[src/rtl/jtcps1_dwnld_sched_pkg.sv]
// jtcps1_dwnld_sched_pkg: shared FSM states, lane mask encodings and byte lane placement
package jtcps1_dwnld_sched_pkg;
  typedef enum logic [1:0] {IDLE, LOAD, FLUSH, DONE} state_t;
  localparam logic [1:0] MASK_LO = 2'b10;
  localparam logic [1:0] MASK_HI = 2'b01;
  localparam logic [1:0] MASK_W  = 2'b00;
  function automatic logic [15:0] lane_data(input logic [7:0] b, input logic [1:0] m);
    return m == MASK_HI ? {b, 8'h00} : m == MASK_LO ? {8'h00, b} : 16'h0000;
  endfunction
endpackage

[src/rtl/jtcps1_dwnld_sched_if.sv]
// jtcps1_dwnld_sched_if: loader byte stream and SDRAM write port of the download scheduler
interface jtcps1_dwnld_sched_if #(parameter int AW = 22);
  logic          downloading, in_we, ioctl_wait, sdram_we, sdram_ack, dwnld_done, overflow;
  logic [AW-1:0] in_addr, sdram_addr;
  logic [7:0]    in_data;
  logic [1:0]    in_mask, in_bank, sdram_mask, sdram_bank;
  logic [15:0]   sdram_data;
  modport slave (
    input  downloading, in_we, in_addr, in_data, in_mask, in_bank, sdram_ack,
    output ioctl_wait, sdram_addr, sdram_data, sdram_mask, sdram_bank, sdram_we, dwnld_done, overflow
  );
  modport master (
    output downloading, in_we, in_addr, in_data, in_mask, in_bank, sdram_ack,
    input  ioctl_wait, sdram_addr, sdram_data, sdram_mask, sdram_bank, sdram_we, dwnld_done, overflow
  );
endinterface

[src/rtl/jtcps1_dwnld_sched_fifo.sv]
// jtcps1_dwnld_sched_fifo: small synchronous FIFO, push on full only when popping the same cycle
module jtcps1_dwnld_sched_fifo #(
  parameter int DEPTH = 4,
  parameter int W     = 42
) (
  input  logic                   clk,
  input  logic                   rst,
  input  logic                   push_i,
  input  logic                   pop_i,
  input  logic [W-1:0]           din_i,
  output logic [W-1:0]           dout_o,
  output logic [$clog2(DEPTH):0] count_o,
  output logic                   full_o,
  output logic                   empty_o
);
  localparam int PW = $clog2(DEPTH);
  logic [W-1:0]  mem_q [DEPTH];
  logic [PW-1:0] wr_q, rd_q;
  logic [PW:0]   cnt_q;
  logic          do_push, do_pop;
  assign empty_o = cnt_q == '0;
  assign full_o  = cnt_q == (PW+1)'(DEPTH);
  assign do_pop  = pop_i && !empty_o;
  assign do_push = push_i && (!full_o || do_pop);
  assign dout_o  = mem_q[rd_q];
  assign count_o = cnt_q;
  // pointers wrap naturally at the power-of-two depth
  always_ff @(posedge clk)
    if (rst) begin
      wr_q  <= '0;
      rd_q  <= '0;
      cnt_q <= '0;
    end else begin
      wr_q  <= wr_q + PW'(do_push);
      rd_q  <= rd_q + PW'(do_pop);
      cnt_q <= cnt_q + (PW+1)'(do_push) - (PW+1)'(do_pop);
    end
  // storage needs no reset, occupancy is tracked by the count
  always_ff @(posedge clk)
    if (do_push) mem_q[wr_q] <= din_i;
endmodule

[src/rtl/jtcps1_dwnld_sched.sv]
// jtcps1_dwnld_sched: merges loader bytes into 16-bit words and schedules SDRAM writes
module jtcps1_dwnld_sched
  import jtcps1_dwnld_sched_pkg::*;
#(
  parameter int DEPTH = 4,
  parameter int AW    = 22
) (
  input logic                 clk,
  input logic                 rst,
  jtcps1_dwnld_sched_if.slave bus
);
  localparam int W  = AW + 20;
  localparam int CW = $clog2(DEPTH) + 1;
  state_t        state_q, state_d;
  logic          pv_q, pv_d, ovf_q, ovf_d, we_q, push, pop, full, empty, merge, room, take;
  logic [AW-1:0] pa_q, pa_d;
  logic [1:0]    pb_q, pb_d, pm_q, pm_d;
  logic [15:0]   pd_q, pd_d, lane;
  logic [W-1:0]  din, dout, out_q;
  logic [CW-1:0] count;
  assign lane  = lane_data(bus.in_data, bus.in_mask);
  assign merge = pv_q && bus.in_addr == pa_q && bus.in_bank == pb_q && bus.in_mask != pm_q;
  assign pop   = we_q && bus.sdram_ack;
  assign room  = !full || pop;
  assign take  = state_q == LOAD && bus.in_we;
  jtcps1_dwnld_sched_fifo #(.DEPTH(DEPTH), .W(W)) u_fifo (
    .clk(clk), .rst(rst), .push_i(push), .pop_i(pop), .din_i(din),
    .dout_o(dout), .count_o(count), .full_o(full), .empty_o(empty)
  );
  // control FSM plus pending-slot merge; a byte needing a push into a full FIFO is dropped
  always_comb begin
    state_d = state_q;
    pv_d    = pv_q;
    pa_d    = pa_q;
    pb_d    = pb_q;
    pd_d    = pd_q;
    pm_d    = pm_q;
    ovf_d   = ovf_q;
    push    = 1'b0;
    din     = {pa_q, pb_q, pd_q, pm_q};
    case (state_q)
      IDLE, DONE: state_d = bus.downloading ? LOAD : state_q;
      LOAD:       state_d = bus.downloading ? LOAD : FLUSH;
      default:    state_d = (!pv_q && empty && !we_q) ? DONE : FLUSH;
    endcase
    if (take && pv_q && !room) ovf_d = 1'b1;
    else if (take && merge) begin
      push = 1'b1;
      din  = {pa_q, pb_q, pd_q | lane, MASK_W};
      pv_d = 1'b0;
    end else if (take) begin
      push = pv_q;
      pv_d = 1'b1;
      pa_d = bus.in_addr;
      pb_d = bus.in_bank;
      pd_d = lane;
      pm_d = bus.in_mask;
    end
    if (state_q == FLUSH && pv_q && room) begin
      push = 1'b1;
      pv_d = 1'b0;
    end
  end
  // FSM, pending slot and sticky overflow registers
  always_ff @(posedge clk)
    if (rst) begin
      state_q <= IDLE;
      pv_q    <= 1'b0;
      pa_q    <= '0;
      pb_q    <= '0;
      pd_q    <= '0;
      pm_q    <= 2'b11;
      ovf_q   <= 1'b0;
    end else begin
      state_q <= state_d;
      pv_q    <= pv_d;
      pa_q    <= pa_d;
      pb_q    <= pb_d;
      pd_q    <= pd_d;
      pm_q    <= pm_d;
      ovf_q   <= ovf_d;
    end
  // hold the FIFO head on the bus until acked, then drop we for one cycle before the next word
  always_ff @(posedge clk)
    if (rst) begin
      we_q  <= 1'b0;
      out_q <= W'(2'b11);
    end else begin
      we_q <= we_q ? !bus.sdram_ack : !empty;
      if (!we_q && !empty) out_q <= dout;
    end
  assign {bus.sdram_addr, bus.sdram_bank, bus.sdram_data, bus.sdram_mask} = out_q;
  assign bus.sdram_we   = we_q;
  assign bus.ioctl_wait = count >= CW'(DEPTH - 1) || state_q == FLUSH;
  assign bus.dwnld_done = state_q == DONE;
  assign bus.overflow   = ovf_q;
endmodule
[src/flat_wrapper.sv]
// flat-port wrapper written by rule: the top's interface ports become plain ports
module jtcps1_dwnld_sched_flat import jtcps1_dwnld_sched_pkg::*;
#(
  parameter int DEPTH = 4,
  parameter int AW    = 22
)
  (clk, rst, bus_downloading, bus_in_we, bus_in_addr, bus_in_data, bus_in_mask, bus_in_bank, bus_sdram_ack, bus_ioctl_wait, bus_sdram_addr, bus_sdram_data, bus_sdram_mask, bus_sdram_bank, bus_sdram_we, bus_dwnld_done, bus_overflow);
  jtcps1_dwnld_sched_if #(.AW(AW)) bus_i ();
  input logic clk;
  input logic rst;
  input wire logic [$bits(bus_i.downloading)-1:0] bus_downloading;
  input wire logic [$bits(bus_i.in_we)-1:0] bus_in_we;
  input wire logic [$bits(bus_i.in_addr)-1:0] bus_in_addr;
  input wire logic [$bits(bus_i.in_data)-1:0] bus_in_data;
  input wire logic [$bits(bus_i.in_mask)-1:0] bus_in_mask;
  input wire logic [$bits(bus_i.in_bank)-1:0] bus_in_bank;
  input wire logic [$bits(bus_i.sdram_ack)-1:0] bus_sdram_ack;
  output wire logic [$bits(bus_i.ioctl_wait)-1:0] bus_ioctl_wait;
  output wire logic [$bits(bus_i.sdram_addr)-1:0] bus_sdram_addr;
  output wire logic [$bits(bus_i.sdram_data)-1:0] bus_sdram_data;
  output wire logic [$bits(bus_i.sdram_mask)-1:0] bus_sdram_mask;
  output wire logic [$bits(bus_i.sdram_bank)-1:0] bus_sdram_bank;
  output wire logic [$bits(bus_i.sdram_we)-1:0] bus_sdram_we;
  output wire logic [$bits(bus_i.dwnld_done)-1:0] bus_dwnld_done;
  output wire logic [$bits(bus_i.overflow)-1:0] bus_overflow;
  assign bus_i.downloading = bus_downloading;
  assign bus_i.in_we = bus_in_we;
  assign bus_i.in_addr = bus_in_addr;
  assign bus_i.in_data = bus_in_data;
  assign bus_i.in_mask = bus_in_mask;
  assign bus_i.in_bank = bus_in_bank;
  assign bus_i.sdram_ack = bus_sdram_ack;
  assign bus_ioctl_wait = bus_i.ioctl_wait;
  assign bus_sdram_addr = bus_i.sdram_addr;
  assign bus_sdram_data = bus_i.sdram_data;
  assign bus_sdram_mask = bus_i.sdram_mask;
  assign bus_sdram_bank = bus_i.sdram_bank;
  assign bus_sdram_we = bus_i.sdram_we;
  assign bus_dwnld_done = bus_i.dwnld_done;
  assign bus_overflow = bus_i.overflow;
  jtcps1_dwnld_sched #(.DEPTH(DEPTH), .AW(AW)) u_core (.clk(clk), .rst(rst), .bus(bus_i));
endmodule
[config.mk]
export PLATFORM = ihp-sg13g2
export DESIGN_NAME = jtcps1_dwnld_sched_flat
export DESIGN_NICKNAME = d
export VERILOG_FILES = /design/src/rtl/jtcps1_dwnld_sched_pkg.sv /design/src/rtl/jtcps1_dwnld_sched_if.sv /design/src/rtl/jtcps1_dwnld_sched_fifo.sv /design/src/rtl/jtcps1_dwnld_sched.sv /design/src/flat_wrapper.sv
export SDC_FILE = /design/constraint.sdc
export NUM_CORES = 1
export LEC_CHECK = 0
export ABC_AREA = 1
export BUFFER_PORTS_ARGS = -buffer_cell sg13g2_buf_4
export CORE_ASPECT_RATIO = 1.4
export CORE_MARGIN = 22
export CORE_UTILIZATION = 29
export CTS_BUF_LIST = sg13g2_buf_8
export DETAILED_ROUTE_END_ITERATION = 12
export PLACE_DENSITY = 0.56
export RECOVER_POWER = 100
export SYNTH_ARGS = -nofsm -noshare
export SYNTH_HDL_FRONTEND = slang
export SYNTH_SLANG_ARGS = --single-unit
[constraint.sdc]
create_clock -name clk -period 1.5 [get_ports clk]
set_clock_uncertainty 0.1 [all_clocks]
set_input_delay 0.15 -clock clk [delete_from_list [all_inputs] [get_ports clk]]
set_output_delay 0.15 -clock clk [all_outputs]
set_load 0.02 [all_outputs]
# Word level (Yosys, flattened, before mapping)
# Memories as Yosys holds them, arrays and structs flattened. A register that Yosys moved wholly into a read port is not among the register bits.
# Index checks and enable logic that the tools add are counted.
# Widths: inputs -> output; s select.
[op_classes]
div = 0
eq_ne = 10
muxes = 17
magnitude_cmp = 1
n_shift = 0
mul = 0
reduce_logical = 31
n_bitwise = 3
addsub = 4
[op_table]
columns = ["operator", "n"]
rows = [
  ["$mux 18", 2],
  ["$eq 22x22->1", 1],
  ["$mux 16", 1],
  ["$or 16x16->16", 1],
  ["$logic_and 1x1->1", 15],
  ["$mux 1", 10],
  ["$mux 8", 1],
  ["$eq 2x2->1 const B", 3],
  ["$logic_not 1->1", 6],
  ["$add 2x1->2", 2],
  ["$eq 2x1->1 const B", 2],
  ["$mux 2", 2],
  ["$pmux 2 s2", 1],
  ["$reduce_or 2->1", 2],
  ["$add 3x1->3", 1],
  ["$eq 3x3->1 const B", 1],
  ["$ge 3x2->1 const B", 1],
  ["$logic_not 3->1", 1],
  ["$logic_or 1x1->1", 3],
  ["$reduce_and 3->1", 1],
  ["$sub 3x1->3", 1],
  ["$eq 2x2->1", 1],
  ["$logic_not 2->1", 1],
  ["$ne 2x2->1", 1],
  ["4 further kinds", 5],
]
[word_totals]
elab_cells = 78
rom_bits = 0
mem_count = 1
latchBits = 0
ff_bits = 54
ram_bits = 168
in_bits = 39
[memory_table]
columns = ["name", "depth", "width", "rd", "rd_ports_with_merged_regs", "write_ports", "line", "text"]
rows = [
  ["u_core.u_fifo.mem_q", 4, 42, 1, 1, 1, "jtcps1_dwnld_sched_fifo.sv:17", "logic [W-1:0] mem_q [DEPTH];"],
]

# Longest topological paths before layout
# Gate-level depths: netlist (run 1).
[logic_depth]
ltp_word = 11
depth_mapped = 16
ltp_nobuf = 12

# Cells and area by module
# Synthesis (run 1) repeated with hierarchy kept, for this count alone.
[unflattened]
hier_cells = 1280
area_unflattened_um2 = 24206.1
[by_module_without_submodules]
columns = ["module", "instances", "cells_per_inst", "area_per_inst_um2"]
rows = [
  ["jtcps1_dwnld_sched_fifo", 1, 653, 14950.9],
  ["jtcps1_dwnld_sched", 1, 627, 9255.3],
]

# Worst setup path after synthesis (run 1)
# No wires, ideal clock.
[synth_path]
path_type = "register -> register"
start = "reg u_core.we_q, in the netlist u_core.bus.sdram_we"
end = "mem u_core.u_fifo.mem_q[3][37]"
setup_slack_ps = 204
synth_period_minus_slack_ps = 1296
t_required_ps = 1278
t_arrival_ps = 1075
path_stages_with_launch = 12
setup_ps = 122
path_cell_list = "dfrbpq_1 nand2_1 inv_2 nor3_2 nor2_2 nand2_2 inv_4 nand2_2 nor2_2 buf_8 buf_16 mux2_1"
[synth_between]
elab_chain_len = 9
[synth_rtl]
columns = ["element", "line", "text"]
rows = [
  ["start: declaration", "jtcps1_dwnld_sched.sv:15", "logic pv_q, pv_d, ovf_q, ovf_d, we_q, push, pop, full, empty, merge, room, take;"],
  ["start signal: assignment", "jtcps1_dwnld_sched.sv:89", "we_q <= we_q ? !bus.sdram_ack : !empty;"],
  ["$logic_and 1x1->1 (*)", "jtcps1_dwnld_sched.sv:23", "assign pop = we_q && bus.sdram_ack;"],
  ["$logic_or 1x1->1", "jtcps1_dwnld_sched.sv:24", "assign room = !full || pop;"],
  ["$logic_not 1->1", "jtcps1_dwnld_sched.sv:46", "if (take && pv_q && !room) ovf_d = 1'b1;"],
  ["$logic_and 1x1->1", "jtcps1_dwnld_sched.sv:46", ""],
  ["$mux 1", "jtcps1_dwnld_sched.sv:46", ""],
  ["$mux 1", "jtcps1_dwnld_sched.sv:59", "if (state_q == FLUSH && pv_q && room) begin"],
  ["$logic_and 1x1->1 (*)", "jtcps1_dwnld_sched_fifo.sv:24", "assign do_push = push_i && (!full_o || do_pop);"],
  ["$mux 1 (*)", "jtcps1_dwnld_sched_fifo.sv:40", "if (do_push) mem_q[wr_q] <= din_i;"],
  ["$mux 1 (implied by the code) (*)", "jtcps1_dwnld_sched_fifo.sv:40", ""],
  ["end: declaration", "jtcps1_dwnld_sched_fifo.sv:17", ""],
]
# Every way passes the cells marked *; elsewhere a longest branch is shown, timed or not.

# Final worst setup path (run 1)
[layout_path]
start = "reg u_core.state_q[1]"
end = "mem u_core.u_fifo.mem_q[3][11]"
[layout_between]
elab_chain_len = 9
[layout_rtl]
columns = ["element", "line", "text"]
rows = [
  ["start: declaration", "jtcps1_dwnld_sched.sv:14", "state_t state_q, state_d;"],
  ["start signal: assignment", "jtcps1_dwnld_sched.sv:75", "state_q <= state_d;"],
  ["$eq 2x1->1", "jtcps1_dwnld_sched.sv:25", "assign take = state_q == LOAD && bus.in_we;"],
  ["$logic_and 1x1->1", "jtcps1_dwnld_sched.sv:25", ""],
  ["$mux 1 (tied with other cells)", "jtcps1_dwnld_sched.sv:51", "end else if (take) begin"],
  ["$mux 1 or $logic_and 1x1->1 (tied branches)", "jtcps1_dwnld_sched.sv:47, jtcps1_dwnld_sched.sv:46", ""],
  ["$mux 1", "jtcps1_dwnld_sched.sv:46", ""],
  ["$mux 1", "jtcps1_dwnld_sched.sv:59", ""],
  ["$logic_and 1x1->1", "jtcps1_dwnld_sched_fifo.sv:24", ""],
  ["$mux 1", "jtcps1_dwnld_sched_fifo.sv:40", ""],
  ["$mux 1 (implied by the code)", "jtcps1_dwnld_sched_fifo.sv:40", ""],
]
# Parallel ways exist; a longest one is shown, timed or not.

==> results.yml, run 1 <==
outcome:
  outcome: "finished, violations left"
  failed_checks: "hold timing, setup timing"
synth:
  yosys.area_share.simple_pct: 21.4
  synth_commonest_cells: "nand2_1 (345), dfrbpq_1 (264), nor2_1 (150)"
  synth-compound-area-share_pct: 11.4
  synth_seq_cells: 264
  yosys.area.top_type_share_pct: 52.5
  synthMuxAreaShare_pct: 2.28
  synth_area_leaders: "dfrbpq_1 (52%), nand2_1 (10%), o21ai_1 (4.6%)"
  synth_xor_area_share_pct: 0.648
  synth_area_um2: 24600
  yosysTopAreaCell: "dfrbpq_1"
  synth.most_common_cell: "nand2_1"
  synth_comb_area_leader: "simple AND/OR/NAND/NOR gates"
  yosysSeqAreaShare_pct: 52.5
  ys_warn_count: 1
  synth_cell_type_count: 32
  synthCells: 1514
  syn_avg_cell_area_um2: 16.3
  synth-main-ff-cell: "dfrbpq_1"
layout:
  n_fill_cell: 5567
  seq_area_um2: 12900
  diodes: 0
  drive_above_1_share_pct: 15.8
  syn_to_final_growth_pct: 21.4
  multiInputGateArea_um2: 8940
  final_util_pct: 35.3
  fin_nets: 2102
  layout.cells.non_filler: 2068
  final_area_um2: 29900
die:
  floorplan.initialDensity_pct: 29.1
  die_h_um: 389
  taps: 0
  coreArea_um2: 84700
  pin_count: 85
  dieArea_um2: 113000
  die_w_um: 290
  rows: 91
timing:
  drv_fanout: 0
  tightest_slew_ns: 0.311
  finalMaxSlewViolations: 0
  period_share_pct: 103
  rsz0062_at_grt: "yes"
  hold_ws_ns: -0.0486
  period_needed_ns: 1.54
  setup_ws_ns: -0.0382
  fmax_ghz: 0.650
  fin_setup_tns_ns: -0.637
  maxSlewHeadroom_pct: 87.6
  hold_viol_final: 1
  setup_violations: 50
global_routing:
  grt_pass1_wl_um: 75300
  overflow: 0
  first_global_vias: 11126
  grt_start_max_net_pins: 9
  antenna_found_initial: 0
  grt_usage_pct: 5.70
worst_setup_path:
  critPathKind: "reg -> reg"
  start_kind: "register"
  cp_data_required_time_ns: 1.57
  cp_max_fo: 8
  r2r_end: "u_core.u_fifo.mem_q[3][11]"
  r2r_start: "u_core.state_q[1]"
  reg2reg_depth: 13
  r2r_slack_ns: -0.04
  endpoint_kind: "register"
  arrival_ns: 1.61
min_path:
  hp-start: "bus_in_addr[3]"
  min_to: "u_core.pa_q[3]"
  min_path_type: "in -> reg"
  hold_path_depth: 3
clocking:
  cts_sinks: 264
  path_clk_slew_ns: 0.04
  cts_max_level: 3
  ctsRootBufferMaster: "buf_8"
  clk_latency_ns: 0.29
  numCtsBuffers: 42
  clk_path_buf_depth: 3
  cts_tree: "done"
placement:
  place_hpwl_um: 39100
  dp_cells: 1981
  portBuffers: 84
  gp_congestion: 0.499
  dpl-instance-area_um2: 28300
detailed_routing:
  drc: 0
  vias_per_cell: 5.15
  drt_iter0_drc: 409
  firstDrtPassIters: 5
  routedWlPerCell_um: 23.7
  via_count: 10659
  route.antenna.remaining_nets: 0
  drt-total-wl_um: 49000
pwr:
  powerDensity_nw_per_um2: 527
  p_leak_nw: 3550
  ir_worst_vdd_uv: 8390
flow_run:
  cap_violations: 0
## worst max-delay path by stage
stage,startpoint,endpoint
3_3_place_gp,bus_in_addr[9],u_core.pa_q[9]
5_1_grt,u_core.pa_q[9],u_core.pa_q[4]
4_1_cts,u_core.pa_q[9],u_core.pa_q[10]
6_report,u_core.state_q[1],u_core.u_fifo.mem_q[3][11]
2_1_floorplan,u_core.bus.sdram_we,u_core.u_fifo.mem_q[3][37]
3_5_place_dp,bus_in_addr[11],u_core.pa_q[9]
## layout make-up
cell class,instances,area share [%]
tie cells,264,6.40
multi-input cells,976,29.9
flip-flops and latches,264,43.2
inverters,163,3.41
clock buffers,49,3.86
repair buffers,352,13.2
## cell usage in the layout, fill, tap and decap left out, types with 5 or more instances in the layout
cell type,count
buf_1,201
dlygate4sd3_1,23
xnor2_1,6
tiehi,264
buf_2,40
xor2_1,5
nor2_2,32
o21ai_1,126
nand2_1,332
inv_2,13
nor2_1,134
buf_16,7
inv_4,10
buf_8,77
inv_1,137
nor3_1,9
a21oi_2,13
nor3_2,43
a22oi_1,42
mux2_1,31
dfrbpq_1,261
nand3_1,28
nand2b_1,24
a21oi_1,112
buf_4,53
nand2_2,31
## metrics by stage
| stage | power (mW) | setup slack [ns] | hold slack, ns |
|---|---|---|---|
| 4_1_cts | 15.9 | -0.0327 | -0.0881 |
| 3_3_place_gp | 11.6 | -0.120 | 0.179 |
| 6_report | 15.8 | -0.0382 | -0.0486 |
| 2_1_floorplan | 11.1 | 0.204 | 0.163 |
| 5_1_grt | 16.3 | -0.128 | -0.0931 |
| 3_5_place_dp | 11.6 | -0.124 | 0.182 |
## report_power, final
part | switching [mW] | total (mW) | internal [mW]
Sequential | 0.131 | 10.1 | 10.0
Clock | 1.85 | 4.25 | 2.40
Combinational | 0.778 | 1.38 | 0.599
## timing repair
| item | 4_1_cts | 5_1_grt |
|---|---|---|
| setup buffers | 4 | 11 |
| hold buffers | 21 | 2 |
| gates resized for setup | 45 | 31 |
| endpoints found under the setup margin | 102 | 168 |
| endpoints found under the hold margin | 26 | 3 |
| pin swaps | 13 | 13 |
## logic make-up (layout without fill, tap and decap cells)
logic type	Yosys count	count (layout)
simple gates	639	639
compound gates	295	295
buf+inv	273	564
flops	264	264
mux	31	31
xor+xnor	11	11
other cells	1	264
## state kept, by name, summed over array words and instances (netlist names)
name	cells
u_core.bus.overflow	1
u_core.bus.sdram_we	1
u_core.out_q	42
u_core.pa_q	22
u_core.pb_q	2
u_core.pd_q	16
u_core.pm_q	2
u_core.pv_q	1
u_core.state_q	2
u_core.u_fifo.count_o	3
u_core.u_fifo.mem_q	168
u_core.u_fifo.rd_q	2
u_core.u_fifo.wr_q	2
## worst max-delay path: stages, from the launching register on
cell and delay [ns]:
dfrbpq_1 0.21, inv_4 0.04, nor2_1 0.13, inv_2 0.07, nand2_2 0.04, nand2_2 0.11, inv_4 0.05, nand2_2 0.08
nor2_2 0.15, buf_4 0.19, inv_8 0.05, buf_8 0.08, nand2_1 0.05, nand2_1 0.06
## metal layers
metal	routed length, um	track usage, %
Metal2	27000	14.4
Metal3	21000	8.90
Metal4	972	0
Metal5	20	0
No activity file was read; power rests on OpenSTA's default activity.
==> run 2: changes to the inputs <==
CORE_ASPECT_RATIO = unset   (was 1.4)
CORE_UTILIZATION = 62   (was 29)
PLACE_DENSITY = 0.95   (was 0.56)
==> results.yml, run 2 (synthesis results as in run 1) <==
worst_setup_path:
  r2r_start: "u_core.pa_q[16]"
  cp_data_required_time_ns: 1.57
  start_kind: "register"
  setup.worst_path.end: "u_core.u_fifo.mem_q[3][17]"
  r2r_end: "u_core.u_fifo.mem_q[3][17]"
  crit_buf_inv: 2
  slowest_delay_ns: 0.24
  r2r_slack_ns: -0.26
  crit_chain: "nor2b_1, nor2_1, nand2_1, nor2_2, nand3_1, nor2_2, buf_8, buf_8, nand3_1, nand2_2, nand2_2, nand2_1"
  cp_max_fo: 8
  endpoint_kind: "register"
  critPathKind: "reg -> reg"
  reg2reg_depth: 12
  critical-path-slowest-cell: "dfrbpq_2"
  crit_start: "u_core.pa_q[16]"
  path_delay_family: "simple AND/OR/NAND/NOR gates"
  arrival_ns: 1.83
  cp.depth: 12
min_path:
  min_path_type: "in -> reg"
  hold_path_depth: 5
pwr:
  powerDensity_nw_per_um2: 542
  p_sw_mw: 3.22
  clkPwrFrac_pct: 27.2
  swShare_pct: 19.8
  p_leak_nw: 848
  p_int_mw: 13.0
  ir_worst_vdd_uv: 9430
  seq_power_share_pct: 62.9
  finalPower_mw: 16.2
  pwr-share-comb_pct: 9.9
global_routing:
  overflow: 0
  first_global_vias: 12254
  grt_pass1_wl_um: 89500
  antenna_found_initial: 0
  grt_start_max_net_pins: 9
  grt_usage_pct: 13.1
layout:
  drive_above_1_share_pct: 18.8
  fin_nets: 2080
  syn_to_final_growth_pct: 21.5
  largest_register_ffs: 168
  diodes: 0
  most-common-layout-cells: "nand2_1 (294), tiehi (264), dfrbpq_1 (246)"
  reg.largest.list: "u_core.u_fifo.mem_q x168, u_core.out_q x42, u_core.pa_q x22"
  top_register: "u_core.u_fifo.mem_q"
  final_common_cell: "nand2_1"
  layout.cells.non_filler: 2046
detailed_routing:
  vias_per_cell: 6.80
  metal3_length_um: 26000
  drt_iter0_drc: 1801
  wl_metal4_um: 13000
  drc: 0
  via_count: 13913
  wl_metal2_um: 31200
  drt-total-wl_um: 70500
  route.antenna.remaining_nets: 0
  routedWlPerCell_um: 34.5
  dr.max_layer_used: "Metal5"
  firstDrtPassIters: 5
timing:
  maxSlewHeadroom_pct: 87.8
  finalMaxSlewViolations: 0
  drv_fanout: 0
  setup_ws_ns: -0.260
  period_needed_ns: 1.76
  rsz0062_at_grt: "yes"
  setup_violations: 138
  hold_ws_ns: 0.0620
  hold_viol_final: 0
  period_share_pct: 117
  fmax_ghz: 0.568
  tightest_slew_ns: 0.306
clocking:
  ctsRootBufferMaster: "buf_8"
  path_clk_slew_ns: 0.04
  cts_tree: "done"
  clk_latency_ns: 0.31
  cts_max_level: 3
  cts_sinks: 264
  clk_path_buf_depth: 3
  numCtsBuffers: 42
outcome:
  outcome: "finished, violations left"
  failed_checks: "setup timing"
die:
  floorplan.initialDensity_pct: 62.9
  rows: 52
  dieArea_um2: 59200
  pin_count: 85
  taps: 0
  die_w_um: 243
  die_h_um: 243
  coreArea_um2: 39200
placement:
  place_hpwl_um: 38100
  dp_cells: 1942
  gp_congestion: 0.499
  portBuffers: 84
flow_run:
  cap_violations: 0
==> run 2: changes by cell type in the layout (fill, tap and decap cells not counted), moves of 15 or more <==
cell	previous run	this run
buf_1	201	176
buf_2	40	24
dfrbpq_1	261	246
dfrbpq_2	3	18
nand2_1	332	294
nand2_2	31	69
==> run 2: what timing repair did <==
| item | 4_1_cts | 5_1_grt |
|---|---|---|
| gates resized for setup | 20 | 158 |
| hold endpoints to repair | 31 | 0 |
| hold buffers | 29 | 0 |
| setup buffers | 5 | 21 |
| setup endpoints to repair | 113 | 186 |
| pin swaps | 4 | 28 |
==> run 2: worst min-delay path by stage <==
stage | to | start
floorplan | u_core.pa_q[0] | bus_in_addr[0]
global route | u_core.pd_q[10] | bus_in_data[2]
global placement | u_core.u_fifo.mem_q[3][16] | u_core.u_fifo.mem_q[3][16]
detailed placement | u_core.u_fifo.mem_q[3][12] | u_core.u_fifo.mem_q[3][12]
CTS | u_core.pd_q[15] | bus_in_data[7]
finish | u_core.pd_q[10] | bus_in_data[2]
==> run 2: metrics by stage <==
stage	setup TNS [ns]	setup WS, ns	area [um2]	util (%)
6_report	-11.76	-0.260	29900	76.5
5_1_grt	-19.86	-0.273	29900	76.5
4_1_cts	0	0.000144	29500	75.2
3_5_place_dp	-1.52	-0.0458	27700	70.7
3_3_place_gp	0	0.00300	27700	70.7
2_1_floorplan	0	0.204	26600	-
==> run 2: final cells by class <==
class                   instances  area (um2)
flip-flops and latches        264       13000
repair buffers                330        3780
tie cells                     264        1920
clock buffers                  49        1160
inverters                     163        1020
multi-input cells             976        9100
fillers                      1320        9210
==> run 2: worst min-delay path: stages <==
cell    delay, ns
buf_4        0.06
inv_1        0.05
nor2_1       0.07
nor2_2       0.07
nor3_2       0.03
==> run 2: routing by layer <==
metal | global-route usage, % | vias up
Metal4 | 2.71 | 62
Metal1 | - | 5842
Metal2 | 34.2 | 6524
Metal3 | 17.8 | 1485
Metal5 | 0.0294 | -
==> run 2: power by group through the flow <==
| stage | Sequential, mW | Combinational [mW] | Clock [mW] |
|---|---|---|---|
| global placement | 10.2 | 1.21 | 0 |
| finish | 10.2 | 1.61 | 4.41 |
| CTS | 10.2 | 1.37 | 4.21 |
| global route | 10.2 | 1.71 | 4.57 |
| floorplan | 10.2 | 0.927 | 0 |
| detailed placement | 10.3 | 1.27 | 0 |
==> run 3: changes to the inputs <==
clock period = 1.9 ns   (was 1.5 ns; I/O delays follow)
==> results.yml, run 3 (synthesis results as in run 1) <==
worst_setup_path:
  r2r_end: "u_core.pa_q[19]"
  arrival_ns: 1.88
  cp_max_fo: 8
  reg2reg_depth: 15
  start_kind: "input pin"
  critPathKind: "in -> reg"
  crit_start: "bus_in_addr[15]"
  cp_data_required_time_ns: 1.95
  setup.worst_path.end: "u_core.pa_q[19]"
  r2r_slack_ns: 0.12
  r2r_start: "u_core.pa_q[20]"
  endpoint_kind: "register"
timing:
  drv_fanout: 0
  fmax_ghz: 0.547
  fin_setup_tns_ns: 0
  finalMaxSlewViolations: 0
  rsz0062_at_grt: "no"
  tightest_slew_ns: 0.287
  hold_viol_final: 0
  setup_violations: 0
  maxSlewHeadroom_pct: 88.6
  period_share_pct: 96.2
  period_needed_ns: 1.83
outcome:
  outcome: "finished, final reports clean"
layout:
  final_area_um2: 28100
  drive_above_1_share_pct: 9.35
  n_fill_cell: 1610
  fin_nets: 2012
  reg.largest.list: "u_core.u_fifo.mem_q x168, u_core.out_q x42, u_core.pa_q x22"
  syn_to_final_growth_pct: 14.2
  top_register: "u_core.u_fifo.mem_q"
  final_common_cell: "nand2_1"
  largest_register_ffs: 168
  layout.cells.non_filler: 1978
  diodes: 0
  most-common-layout-cells: "nand2_1 (349), tiehi (264), dfrbpq_1 (263)"
detailed_routing:
  drt_iter0_drc: 1047
  via_count: 12124
  route.antenna.remaining_nets: 0
  routedWlPerCell_um: 27.2
  drt-total-wl_um: 53800
  vias_per_cell: 6.13
  drc: 0
  firstDrtPassIters: 5
die:
  dieArea_um2: 59200
  pin_count: 85
  floorplan.initialDensity_pct: 62.9
  coreArea_um2: 39200
  die_h_um: 243
  die_w_um: 243
  taps: 0
  rows: 52
clocking:
  cts_max_level: 3
  clk_path_buf_depth: 3
  clk_latency_ns: 0.29
  path_clk_slew_ns: 0.03
  numCtsBuffers: 42
  cts_tree: "done"
  cts_sinks: 264
  ctsRootBufferMaster: "buf_8"
min_path:
  min_path_type: "in -> reg"
placement:
  portBuffers: 84
  gp_congestion: 0.494
  place_hpwl_um: 37400
  dpl-instance-area_um2: 27200
  dp_cells: 1907
global_routing:
  first_global_vias: 11485
  grt_usage_pct: 11.8
  grt_start_max_net_pins: 9
  antenna_found_initial: 0
  overflow: 0
  grt_pass1_wl_um: 81400
pwr:
  ir_worst_vdd_uv: 6610
  powerDensity_nw_per_um2: 441
  p_leak_nw: 881
flow_run:
  cap_violations: 0
==> run 3: layout make-up <==
type	instances	area (um2)	share of cell area, %
Sequential cell	264	12900	46.0
Multi-Input combinational cell	976	8640	30.7
Inverter	163	998	3.55
Tie cell	264	1920	6.81
Timing Repair Buffer	262	2490	8.85
Clock buffer	49	1160	4.11
==> run 3: how the worst min path moves through the flow <==
stage / startpoint / cells past startpoint / slack [ns] / endpoint
floorplan: u_core.u_fifo.mem_q[3][2] / 2 / 0.17 / u_core.u_fifo.mem_q[3][2]
global placement: u_core.u_fifo.mem_q[3][5] / 2 / 0.18 / u_core.u_fifo.mem_q[3][5]
detailed placement: u_core.u_fifo.mem_q[3][5] / 2 / 0.18 / u_core.u_fifo.mem_q[3][5]
CTS: bus_in_mask[0] / 3 / 0.002 / u_core.pm_q[0]
global route: bus_in_addr[7] / 3 / -0.001 / u_core.pa_q[7]
finish: bus_in_addr[7] / 3 / 0.03 / u_core.pa_q[7]
==> run 3: power by group <==
group	internal, mW	total (mW)	switching [mW]
sequential	7.90	8.05	0.141
clock	1.90	3.34	1.44
combinational	0.403	1.03	0.631
==> run 3: routing by layer <==
metal | GRT usage (%) | wire, um
Metal2 | 31.4 | 26600
Metal3 | 16.7 | 21500
Metal4 | 1.10 | 5680
Metal5 | 0 | 117
==> run 3: timing repair <==
item,in CTS,in global routing
hold buffers,15,3
endpoints found under the setup margin,0,79
hold endpoints to repair,16,3
setup buffers,0,4
resized for setup,0,7
==> run 3: per-stage QoR <==
step | hold WS, ns | setup slack (ns) | util, % | power, mW
after CTS | 0.00165 | 0.0555 | 73.0 | 12.4
after detailed placement | 0.181 | 0.0937 | 69.5 | 9.08
final | 0.0263 | 0.0728 | 71.9 | 12.4
after global placement | 0.179 | 0.188 | 69.5 | 9.02
after global routing | -0.00118 | 0.00754 | 71.9 | 12.7
after floorplan | 0.168 | 0.604 | - | 8.80
==> run 3: worst max-delay path, stage by stage <==
cell and delay [ns]:
dlygate4sd3_1 0.37, buf_4 0.10, inv_1 0.05, nand2_1 0.06, nand2_1 0.08, nor2_1 0.07
nand2_1 0.07, nor2_2 0.09, nand2_1 0.08, nor2_2 0.10, nor2b_2 0.08, buf_8 0.10
inv_16 0.03, buf_2 0.08, buf_1 0.13, nor2_1 0.10, nor3_2 0.10
